--- src/rtl/servo_pkg.sv ---
// servo_pkg: default servo timing constants and the width clamp shared by the servo drivers
package servo_pkg;
  localparam int DEF_PERIOD = 20000;
  localparam int DEF_MIN_W = 500;
  localparam int DEF_MAX_W = 2500;
  localparam int DEF_RST_W = 1500;
  function automatic int unsigned clamp_w(input int unsigned w, input int unsigned mn, input int unsigned mx);
    return w == 0 ? 32'd0 : w < mn ? mn : w > mx ? mx : w;
  endfunction
endpackage

--- src/rtl/servo_slew.sv ---
// servo_slew: next active width for one channel at a frame boundary.
// With SERVO_SLEW_EN defined the width moves toward the target by at most SLEW_STEP per frame.
module servo_slew #(
  parameter int CNT_W = 16
`ifdef SERVO_SLEW_EN
  , parameter int SLEW_STEP = 100
`endif
) (
  input  logic [CNT_W-1:0] tgt,
  input  logic [CNT_W-1:0] act,
  input  logic             boundary,
  output logic [CNT_W-1:0] nxt
);
`ifdef SERVO_SLEW_EN
  localparam logic signed [CNT_W:0] STEP = (CNT_W+1)'(SLEW_STEP);
  logic signed [CNT_W:0] diff;
  assign diff = $signed({1'b0, tgt}) - $signed({1'b0, act});
  // switching off, or waking from off, bypasses the slew limit
  assign nxt = !boundary ? act :
               (tgt == '0 || act == '0) ? tgt :
               diff > STEP ? act + CNT_W'(SLEW_STEP) :
               diff < -STEP ? act - CNT_W'(SLEW_STEP) : tgt;
`else
  assign nxt = boundary ? tgt : act;
`endif
endmodule

--- src/rtl/servo_pwm_multi.sv ---
// servo_pwm_multi: CH servo pulse outputs on one shared frame counter; widths apply at frame boundaries.
// Define SERVO_SLEW_EN to slew-limit width changes per frame.
module servo_pwm_multi
  import servo_pkg::*;
#(
  parameter int CH = 4,
  parameter int CNT_W = 16,
  parameter int PERIOD = DEF_PERIOD,
  parameter int MIN_W = DEF_MIN_W,
  parameter int MAX_W = DEF_MAX_W,
  parameter int RST_W = DEF_RST_W,
  parameter int SLEW_STEP = 100,
  localparam int CH_W = CH > 1 ? $clog2(CH) : 1
) (
  input  logic             clk_1m,
  input  logic             rst_n,
  input  logic             wr_valid,
  input  logic [CH_W-1:0]  wr_ch,
  input  logic [CNT_W-1:0] wr_width,
  output logic             wr_err,
  output logic             frame_tick,
  output logic [CH-1:0]    pwm_out
);
  logic [CNT_W-1:0] cnt, wr_w;
  logic [CNT_W-1:0] tgt [CH];
  logic [CNT_W-1:0] act [CH];
  logic [CNT_W-1:0] nxt [CH];
  logic boundary;
  if (MAX_W >= PERIOD || SLEW_STEP < 1 || ((PERIOD - 1) >> CNT_W) != 0) begin : g_bad_cfg
    $error("servo_pwm_multi: invalid configuration");
  end
  assign boundary = cnt == CNT_W'(PERIOD - 1);
  assign wr_w = CNT_W'(clamp_w(32'(wr_width), MIN_W, MAX_W));
  for (genvar i = 0; i < CH; i++) begin : g_ch
    servo_slew #(
      .CNT_W(CNT_W)
`ifdef SERVO_SLEW_EN
      , .SLEW_STEP(SLEW_STEP)
`endif
    ) u_slew (
      .tgt(tgt[i]),
      .act(act[i]),
      .boundary(boundary),
      .nxt(nxt[i])
    );
  end
  // act <= MAX_W < PERIOD keeps the output low at the boundary cycle, so updates never cut a pulse
  always_ff @(posedge clk_1m or negedge rst_n)
    if (!rst_n) begin
      cnt <= '0;
      frame_tick <= 1'b0;
      wr_err <= 1'b0;
      pwm_out <= '0;
      for (int i = 0; i < CH; i++) begin
        tgt[i] <= CNT_W'(RST_W);
        act[i] <= CNT_W'(RST_W);
      end
    end else begin
      cnt <= boundary ? '0 : cnt + 1'b1;
      frame_tick <= cnt == '0;
      wr_err <= wr_valid && {1'b0, wr_ch} >= (CH_W+1)'(CH);
      for (int i = 0; i < CH; i++) begin
        if (wr_valid && wr_ch == CH_W'(i)) tgt[i] <= wr_w;
        act[i] <= nxt[i];
        pwm_out[i] <= cnt < act[i];
      end
    end
endmodule

--- config.mk ---
export PLATFORM = ihp-sg13g2
export DESIGN_NAME = servo_pwm_multi
export DESIGN_NICKNAME = d
export VERILOG_FILES = /design/src/rtl/servo_pkg.sv /design/src/rtl/servo_slew.sv /design/src/rtl/servo_pwm_multi.sv
export SDC_FILE = /design/constraint.sdc
export NUM_CORES = 1
export LEC_CHECK = 0
export ABC_AREA = 1
export BUFFER_PORTS_ARGS = -buffer_cell sg13g2_buf_2
export CORE_MARGIN = 17
export CORE_UTILIZATION = 30
export DETAILED_ROUTE_END_ITERATION = 8
export PLACE_DENSITY = 0.41
export SLEW_MARGIN = 30
export SYNTH_ARGS = -nofsm -noshare
export SYNTH_HDL_FRONTEND = slang
export SYNTH_HIERARCHICAL = 1
export SYNTH_SLANG_ARGS = --single-unit
--- constraint.sdc ---
create_clock -name clk_1m -period 4.5 [get_ports clk_1m]
set_clock_uncertainty 0.2 [all_clocks]
set_input_delay 0.225 -clock clk_1m [delete_from_list [all_inputs] [get_ports clk_1m]]
set_output_delay 0.225 -clock clk_1m [all_outputs]
set_load 0.005 [all_outputs]
--- ihp-sg13g2_excerpts/config.mk ---
# Excerpt of ihp-sg13g2/config.mk
# The design's config.mk overrides what is set with ?=.
export DONT_USE_CELLS += \
sg13g2_lgcp_1 \
sg13g2_sighold \
sg13g2_slgcp_1 \
sg13g2_dfrbp_2
export MIN_ROUTING_LAYER    ?= Metal2
export MAX_ROUTING_LAYER    ?= Metal5
--- ihp-sg13g2_excerpts/tech.lef ---
# Excerpt of ihp-sg13g2/lef/sg13g2_tech.lef
LAYER Metal1
  TYPE ROUTING ;
  DIRECTION HORIZONTAL ;
  PITCH 0.42 ;
  WIDTH 0.16 ;
END Metal1
LAYER Metal2
  TYPE ROUTING ;
  DIRECTION VERTICAL ;
  PITCH 0.48 ;
  WIDTH 0.20 ;
END Metal2
LAYER Metal3
  TYPE ROUTING ;
  DIRECTION HORIZONTAL ;
  PITCH 0.42 ;
  WIDTH 0.20 ;
END Metal3
LAYER Metal4
  TYPE ROUTING ;
  DIRECTION VERTICAL ;
  PITCH 0.48 ;
  WIDTH 0.20 ;
END Metal4
LAYER Metal5
  TYPE ROUTING ;
  DIRECTION HORIZONTAL ;
  PITCH 0.42 ;
  WIDTH 0.20 ;
END Metal5
# Excerpt of ihp-sg13g2/lef/sg13g2_stdcell.lef
SITE CoreSite
  CLASS CORE ;
  SIZE 0.48 BY 3.78 ;
END CoreSite
--- ihp-sg13g2_excerpts/setRC.tcl ---
# Excerpt of ihp-sg13g2/setRC.tcl
# kohm/um and pF/um, for estimates until the routed wires are extracted.
set_layer_rc -layer Metal2 -resistance 2.53519E-03 -capacitance 1.69121E-04
set_layer_rc -layer Metal3 -resistance 1.54329E-03 -capacitance 1.82832E-04
set_layer_rc -layer Metal4 -resistance 6.31424E-04 -capacitance 1.66454E-04
set_layer_rc -layer Metal5 -resistance 6.84051E-04 -capacitance 8.57431E-05
set_wire_rc -signal -resistance 2.07259E-03 -capacitance 1.73072E-04
set_wire_rc -clock -resistance 2.48603E-03 -capacitance 1.44812E-04
--- ihp-sg13g2_excerpts/cells.lib ---
/* An excerpt, not the whole library; the values are those that the flow read. Cells: for some kinds
   of gate, the type with the most total area after synthesis. Some cells of the worst setup path
   after synthesis are included. Some of that path's arcs have their delay table, with only the
   index points near the path's slews and loads. Other cells, attributes and tables are omitted. */
/* ihp-sg13g2/lib/sg13g2_stdcell_typ_1p20V_25C.lib */
library (sg13g2_stdcell_typ_1p20V_25C) {
  delay_model : table_lookup;
  capacitive_load_unit (1,pf);
  leakage_power_unit : "1pW";
  time_unit : "1ns";
  voltage_unit : "1V";
  nom_temperature : 25;
  nom_voltage : 1.2;
  operating_conditions (sg13g2_stdcell_typ_1p20V_25C) {
    process : 1;
    temperature : 25;
    voltage : 1.2;
  }
  lu_table_template (TIMING_DELAY_7x7ds1) {
    variable_1 : input_net_transition;
    variable_2 : total_output_net_capacitance;
  }
  cell (sg13g2_buf_16) {
    area : 45.36;
    pin (X) {
      direction : "output";
      function : "A";
      timing () {
        related_pin : "A";
        timing_sense : positive_unate;
        timing_type : combinational;
        cell_rise (TIMING_DELAY_7x7ds1) {
          index_1 ("0.174, 0.3294");
          index_2 ("0.001, 0.3744");
          values ( \
            "0.118026, 0.195208", \
            "0.153532, 0.234971" \
          );
        }
      }
    }
    pin (A) {
      direction : "input";
      capacitance : 0.0170499;
    }
  }
  cell (sg13g2_dfrbpq_1) {
    area : 48.9888;
    cell_leakage_power : 510.516;
    pin (Q) {
      direction : "output";
      function : "IQ";
      timing () {
        related_pin : "CLK";
        timing_sense : non_unate;
        timing_type : rising_edge;
        cell_fall (TIMING_DELAY_7x7ds1) {
          index_1 ("0.0186, 0.0966");
          index_2 ("0.001, 0.0234, 0.039");
          values ( \
            "0.154285, 0.209118, 0.243731", \
            "0.191894, 0.246853, 0.281603" \
          );
        }
      }
    }
    pin (CLK) {
      direction : "input";
      capacitance : 0.00276968;
    }
    pin (D) {
      direction : "input";
      capacitance : 0.00141962;
    }
    pin (RESET_B) {
      direction : "input";
      capacitance : 0.00508666;
    }
    ff (IQ,IQN) {
      clear : "RESET_B'";
      clocked_on : "CLK";
      next_state : "D";
    }
  }
  cell (sg13g2_inv_1) {
    area : 5.4432;
    cell_leakage_power : 63.0032;
    pin (Y) {
      direction : "output";
      function : "!(A)";
    }
    pin (A) {
      direction : "input";
      capacitance : 0.00286745;
    }
  }
  cell (sg13g2_nand2_1) {
    area : 7.2576;
    cell_leakage_power : 81.2456;
    pin (Y) {
      direction : "output";
      function : "!(A*B)";
      timing () {
        related_pin : "A";
        timing_sense : negative_unate;
        timing_type : combinational;
        cell_fall (TIMING_DELAY_7x7ds1) {
          index_1 ("0.0186, 0.0966, 0.174");
          index_2 ("0.001, 0.0234, 0.039");
          values ( \
            "0.0301493, 0.124142, 0.187883", \
            "0.0529312, 0.165599, 0.230177", \
            "0.0657727, 0.201198, 0.27019" \
          );
        }
      }
    }
    pin (A) {
      direction : "input";
      capacitance : 0.00288593;
    }
    pin (B) {
      direction : "input";
      capacitance : 0.00297812;
    }
  }
  cell (sg13g2_nor4_1) {
    area : 10.8864;
    pin (Y) {
      direction : "output";
      function : "!(A+B+C+D)";
      timing () {
        related_pin : "A";
        timing_sense : negative_unate;
        timing_type : combinational;
        cell_rise (TIMING_DELAY_7x7ds1) {
          index_1 ("0.0186, 0.0966");
          index_2 ("0.001, 0.0234");
          values ( \
            "0.11587, 0.382602", \
            "0.141161, 0.408673" \
          );
        }
      }
    }
    pin (A) {
      direction : "input";
      capacitance : 0.00298675;
    }
    pin (B) {
      direction : "input";
      capacitance : 0.003003;
    }
    pin (C) {
      direction : "input";
      capacitance : 0.00297233;
    }
    pin (D) {
      direction : "input";
      capacitance : 0.00283259;
    }
  }
}
[Word-level counts from Yosys, hierarchy flattened]
Cells that the tools add are included.
Word-level totals
  bits in registers: 149
  bits of input ports: 21
  logic and storage cells: 33
Cells by class
  add/subtract/negate cells: 1
  $lt $le $gt $ge: 6
  equality and inequality tests: 4
  mux-type cells: 4
  reduce and logical (&&, ||, !) cells: 7
Operators with widths (count)
  16-bit less-than comparator: 4
  16-bit 2-to-1 mux: 4
  16-bit logical NOT: 2
  16-bit by 1-bit adder with 16-bit output, second input constant: 1
  16-bit by 15-bit == test with 1-bit output, second input constant: 1
  16-bit by 12-bit > comparator with 1-bit output, second input constant: 1
  16-bit by 9-bit less-than comparator with 1-bit output, second input constant: 1
  2-bit == test, second input constant: 2
  1-bit logical AND: 4
  2-bit by 1-bit == test with 1-bit output, second input constant: 1
  2-bit logical NOT: 1

[Longest topological paths before layout]
  word-level depth: 4
  depth in mapped cells: 16
  mapped depth without buffers: 15

[Hierarchy]
The synthesis kept the hierarchy.
Modules (own cells, without submodules)
  servo_pwm_multi: times used 1, cells an instance 662, area each 10853.1 um^2
  servo_slew: times used 4, cells an instance 52, area each 569.7 um^2

[Least setup slack after synthesis]
Ideal clock, no wire load.
  path kind: register -> register
  from: register cnt[7]
  to: register act[10] in the netlist's numbering
  setup time: 0.115 ns
  arrival time: 1.277 ns
  required time: 4.185 ns
  setup slack: 2.908 ns
  stages on the path, launching flop included: 12
  path buffers: 3
  clock period less this slack: 1.592 ns
  path through: dfrbpq_1 buf_8 nor4_1 inv_1 nor4_1 nand2_1 inv_1 buf_16 buf_8 nand2_1 nand2_2 inv_1
On the way
  cells in the longest elaborated chain, start to end: 1
Ends and longest elaborated chain
  start, declared: RTL line servo_pwm_multi.sv:24  | logic [CNT_W-1:0] cnt, wr_w;
  start signal, assigned: RTL line servo_pwm_multi.sv:59  | cnt <= boundary ? '0 : cnt + 1'b1;
  16-bit by 15-bit == test with 1-bit output: RTL line servo_pwm_multi.sv:32  | assign boundary = cnt == CNT_W'(PERIOD - 1);
  via boundary: RTL line servo_pwm_multi.sv:28  | logic boundary;
  end signal, assigned by index: RTL line servo_pwm_multi.sv:56  | act[i] <= CNT_W'(RST_W);
  end signal, assigned by index: RTL line servo_pwm_multi.sv:64  | act[i] <= nxt[i];
  end, declared: RTL line servo_pwm_multi.sv:26  | logic [CNT_W-1:0] act [CH];
The timed path passes the listed nets, and every way through them passes these cells.
A chain may end at the register's enable or synchronous reset.

[Worst setup path after layout]
  from: register cnt[2]
  to: register act[50] in the netlist's numbering
Same word-level chain as after synthesis.

[The excerpt's cells in the synthesized netlist]
Cells by type
  dfrbpq_1: count 133, area 6515.5 um^2
  nand2_1: count 222, area 1611.2 um^2
  inv_1: count 134, area 729.4 um^2
  buf_16: count 9, area 408.2 um^2
  nor4_1: count 8, area 87.1 um^2
  other types (25): count 364, area 3780.5 um^2
  total: count 870, area 13131.9 um^2

[Worst setup path after synthesis, arc by arc]
Ideal clock, no wire load.
Launch
  path kind: register -> register
  clock arrival at the launching flip-flop: 0.0000 ns
Arcs
  dfrbpq_1: timing arc CLK to Q, edges rise to fall, slew at the input 0.0000 ns, fanout 1, load capacitance 0.0084 pF, cell delay 0.1635 ns
  buf_8: timing arc A to X, edges fall to fall, slew at the input 0.0358 ns, fanout 7, load capacitance 0.0227 pF, cell delay 0.0789 ns
  nor4_1: timing arc A to Y, edges fall to rise, slew at the input 0.0246 ns, fanout 1, load capacitance 0.0029 pF, cell delay 0.1407 ns
  inv_1: timing arc A to Y, edges rise to fall, slew at the input 0.1150 ns, fanout 2, load capacitance 0.0055 pF, cell delay 0.0590 ns
  nor4_1: timing arc D to Y, edges fall to rise, slew at the input 0.0409 ns, fanout 1, load capacitance 0.0029 pF, cell delay 0.1015 ns
  nand2_1: timing arc A to Y, edges rise to fall, slew at the input 0.1139 ns, fanout 4, load capacitance 0.0114 pF, cell delay 0.1105 ns
  inv_1: timing arc A to Y, edges fall to rise, slew at the input 0.0896 ns, fanout 6, load capacitance 0.0753 pF, cell delay 0.2690 ns
  buf_16: timing arc A to X, edges rise to rise, slew at the input 0.3101 ns, fanout 8, load capacitance 0.0708 pF, cell delay 0.1642 ns
  buf_8: timing arc A to X, edges rise to rise, slew at the input 0.0440 ns, fanout 10, load capacitance 0.0293 pF, cell delay 0.0793 ns
  nand2_1: timing arc A to Y, edges rise to fall, slew at the input 0.0291 ns, fanout 1, load capacitance 0.0055 pF, cell delay 0.0525 ns
  nand2_2: timing arc B to Y, edges fall to rise, slew at the input 0.0450 ns, fanout 1, load capacitance 0.0029 pF, cell delay 0.0358 ns
  inv_1: timing arc A to Y, edges rise to fall, slew at the input 0.0246 ns, fanout 1, load capacitance 0.0014 pF, cell delay 0.0224 ns
End of the path
  arrival time: 1.2772 ns
  required time: 4.1849 ns
  setup slack: 2.9076 ns

==> impl_metrics.tcl <==
set metrics [dict create \
    final.setup.tns_ns 0 \
    gp_congestion 0.480 \
    synthMuxAreaShare_pct 0 \
    grt_start_max_net_pins 17 \
    cts.sinks 133 \
    grt_overflow 0 \
    status "complete, but fails checks" \
    coreArea_sq_um 42600 \
    netlist_area_sq_um 13100 \
    dp_hpwl_mm 18.5 \
    viasPerCell 5.43 \
    clk_latency_ns 0.37 \
    critPathSlowestCell "dfrbpq_1" \
    end_kind "flop" \
    finalMaxSlewViolations 0 \
    syn_area_per_cell_sq_um 15.1 \
    routedWlPerCell_um 24.1 \
    cp.required_ns 4.56 \
    slowest_delay_ns 0.31 \
    yosysSeqAreaShare_pct 49.6 \
    drtIter0Drc 133 \
    synth.distinct_cells 30 \
    clk_path_buf_depth 3 \
    finalSetupViolations 0 \
    antenna_found_initial 0 \
    htree_num_levels 5 \
    synth_comb_area_leader "simple AND/OR/NAND/NOR gates" \
    antenna_cells 0 \
    root_buffer "buf_8" \
    post_cts.repair.setup_buffers 0 \
    synthCells 870 \
    taps 0 \
    critPathArrivalTime_ns 2.48 \
    dr_total_vias 5442 \
    synth-simple-area-share_pct 27.9 \
    n_fill_cell 2807 \
    cp-start-kind "flop" \
    clk_pin_slew_ns 0.02 \
    min_path_type "in -> reg" \
    metal3_usage_pct 10.2 \
    p_leak_uw 1.81 \
    synth_compound_area_share_pct 8.22 \
    syn_to_final_growth_pct 13.2 \
    first_pass_iters 4 \
    post_cts_resized 0 \
    period_share_pct 53.8 \
    top_usage_layer "Metal2" \
    ant_nets 0 \
    crit_fanout 8 \
    initial_core_util_pct 30.8 \
    grt_usage_pct 5.65 \
    yosysTopAreaCell "dfrbpq_1" \
    portBuffers 25 \
    rsz0062_at_grt "no" \
    die-area_sq_um 59200 \
    path_cells "inv_8, nor2_2, nand2_2, nor2_2, nand2_1, inv_1, buf_8, buf_1, buf_1, buf_1, buf_1, nand2_1, nand2_1, inv_1" \
    nNetsFinal 1021 \
    synthXorXnorAreaFrac_pct 1.11 \
    relSlewSlack_pct 83.1 \
    drive_above_1_share_pct 17.7 \
    cts_buffers 49 \
    peakVddDrop_v 0.00623 \
    tightest_slew_ns 0.423 \
    hold_viol_final 0 \
    rows 54 \
    max_freq_mhz 413 \
    design.portCount 27 \
    cts_tree "done" \
    die_h_um 243 \
    die_x_um 243 \
    drv_cap 0 \
    grt_pass1_vias 5896 \
    ys_warn_count 7 \
    path_class "reg -> reg" \
    grt_pass1_wl_mm 38.1 \
    period_minus_slack_ns 2.42 \
    crit_top_cell "buf_1" \
    ys_seq_elements 133 \
    synth_top_area_share_pct 49.6 \
    path_delay_family "buffers and inverters" \
    drv_fanout 1 \
    crit_buf_inv 8 \
    drt_wl_total_mm 24.2 \
    p_total_uw 3210 \
    pwr_density_cell_nw_per_um2 216 \
    synth_flop_cell "dfrbpq_1" \
    grtUsagemetal4_pct 0 \
    ys_top_cells_by_area "dfrbpq_1 (50%), nand2_1 (12%), nand2_2 (7.2%)" \
    failed_checks "fanout limit" \
    globalRoutemetal2Util_pct 12.5 \
    route.detailed.drc 0 \
]
worst paths after layout:
kind / from / slack, ns / depth (start not counted) / to
min: wr_width[6] / 0.02 / 5 / tgt[6]$_DFFE_PN1P_
max in group asynchronous: rst_n / 2.88 / 6 / act[46]$_DFF_PN0_
min in group asynchronous: rst_n / 0.24 / 2 / tgt[0]$_DFFE_PN0P_
max reg2reg: cnt[2]$_DFF_PN0_ / 2.08 / 14 / act[50]$_DFF_PN1_
min reg2reg: act[47]$_DFF_PN0_ / 0.08 / 2 / act[47]$_DFF_PN0_
max: cnt[2]$_DFF_PN0_ / 2.08 / 14 / act[50]$_DFF_PN1_
logic make-up after synthesis:
kind of cell,count (synthesis)
flip-flops,133
buffers and inverters,177
AO/OA/AOI/OAI,113
other,1
AND/OR/NAND/NOR,436
XOR/XNOR,10
Yosys cell counts, types with 4 or more instances:
library cell	count
xnor2_1	8
nor2_2	6
nand3_1	11
inv_16	4
buf_8	13
nand4_1	7
nand2b_1	11
nand2_1	222
a22oi_1	18
buf_16	9
nand2_2	87
nor2_1	55
and2_1	5
nor3_1	15
dfrbpq_1	133
nor2b_1	5
o21ai_1	56
buf_1	11
a21oi_1	35
inv_1	134
nor4_1	8
tightest hold or removal path: cells and delay by family:
kind | cells | cell delay [ns]
AOI/OAI and AO/OA | 2 | 0.15
and+or+nand+nor | 2 | 0.13
buffers and inverters | 1 | 0.06
layer usage:
| metal | wire (um) | up-vias |
|---|---|---|
| Metal5 | 0 | - |
| Metal4 | 129 | 0 |
| Metal3 | 11800 | 32 |
| Metal2 | 12200 | 2371 |
| Metal1 | - | 3039 |
layout make-up:
cell class,count,area [sq um],share of cell area (%)
multi-input cells,559,4890,32.9
clock buffers,49,1500,10.1
inverters,142,907,6.10
tie cells,17,123,0.830
clock inverters,5,27.2,0.183
repair buffers,98,900,6.05
flip-flops and latches,133,6520,43.8
where the power goes:
group	internal, uW	switching, uW
clock	1060	442
sequential	1620	12.0
combinational	31.0	48.3
stage by stage:
step	instance area (sq um)	hold WS, ns	instances	utilization, %	worst slack (ns)
5_1_grt	14900	0.0245	1003	34.9	1.85
6_report	14900	0.0193	1003	34.9	2.08
4_1_cts	14900	0.0236	1003	34.9	2.02
3_5_place_dp	13100	0.0794	935	30.8	2.03
2_1_floorplan	13200	0.0620	886	-	2.91
3_3_place_gp	13100	0.0792	935	30.8	2.09
what timing repair did:
item / 4_1_cts / 5_1_grt
hold endpoints to repair: 31 / 0
hold buffers: 14 / 0
setup endpoints to repair: 0 / 0
sequential cells by signal (all words and copies together), names as in the netlist:
name	count
act	64
tgt	48
cnt	16
pwm_out	4
frame_tick	1
layout by cell type (no fill, tap or decap), types with 15 or more instances in the layout:
cell type  instances
buf_1             58
nand2_1          222
tielo             17
nor2_1            55
buf_2             25
a22oi_1           18
buf_16            16
nand2_2           87
dfrbpq_1         133
a21oi_1           35
inv_1            139
o21ai_1           56
buf_8             34
nor3_1            15
(Power assumes the default switching activity.)
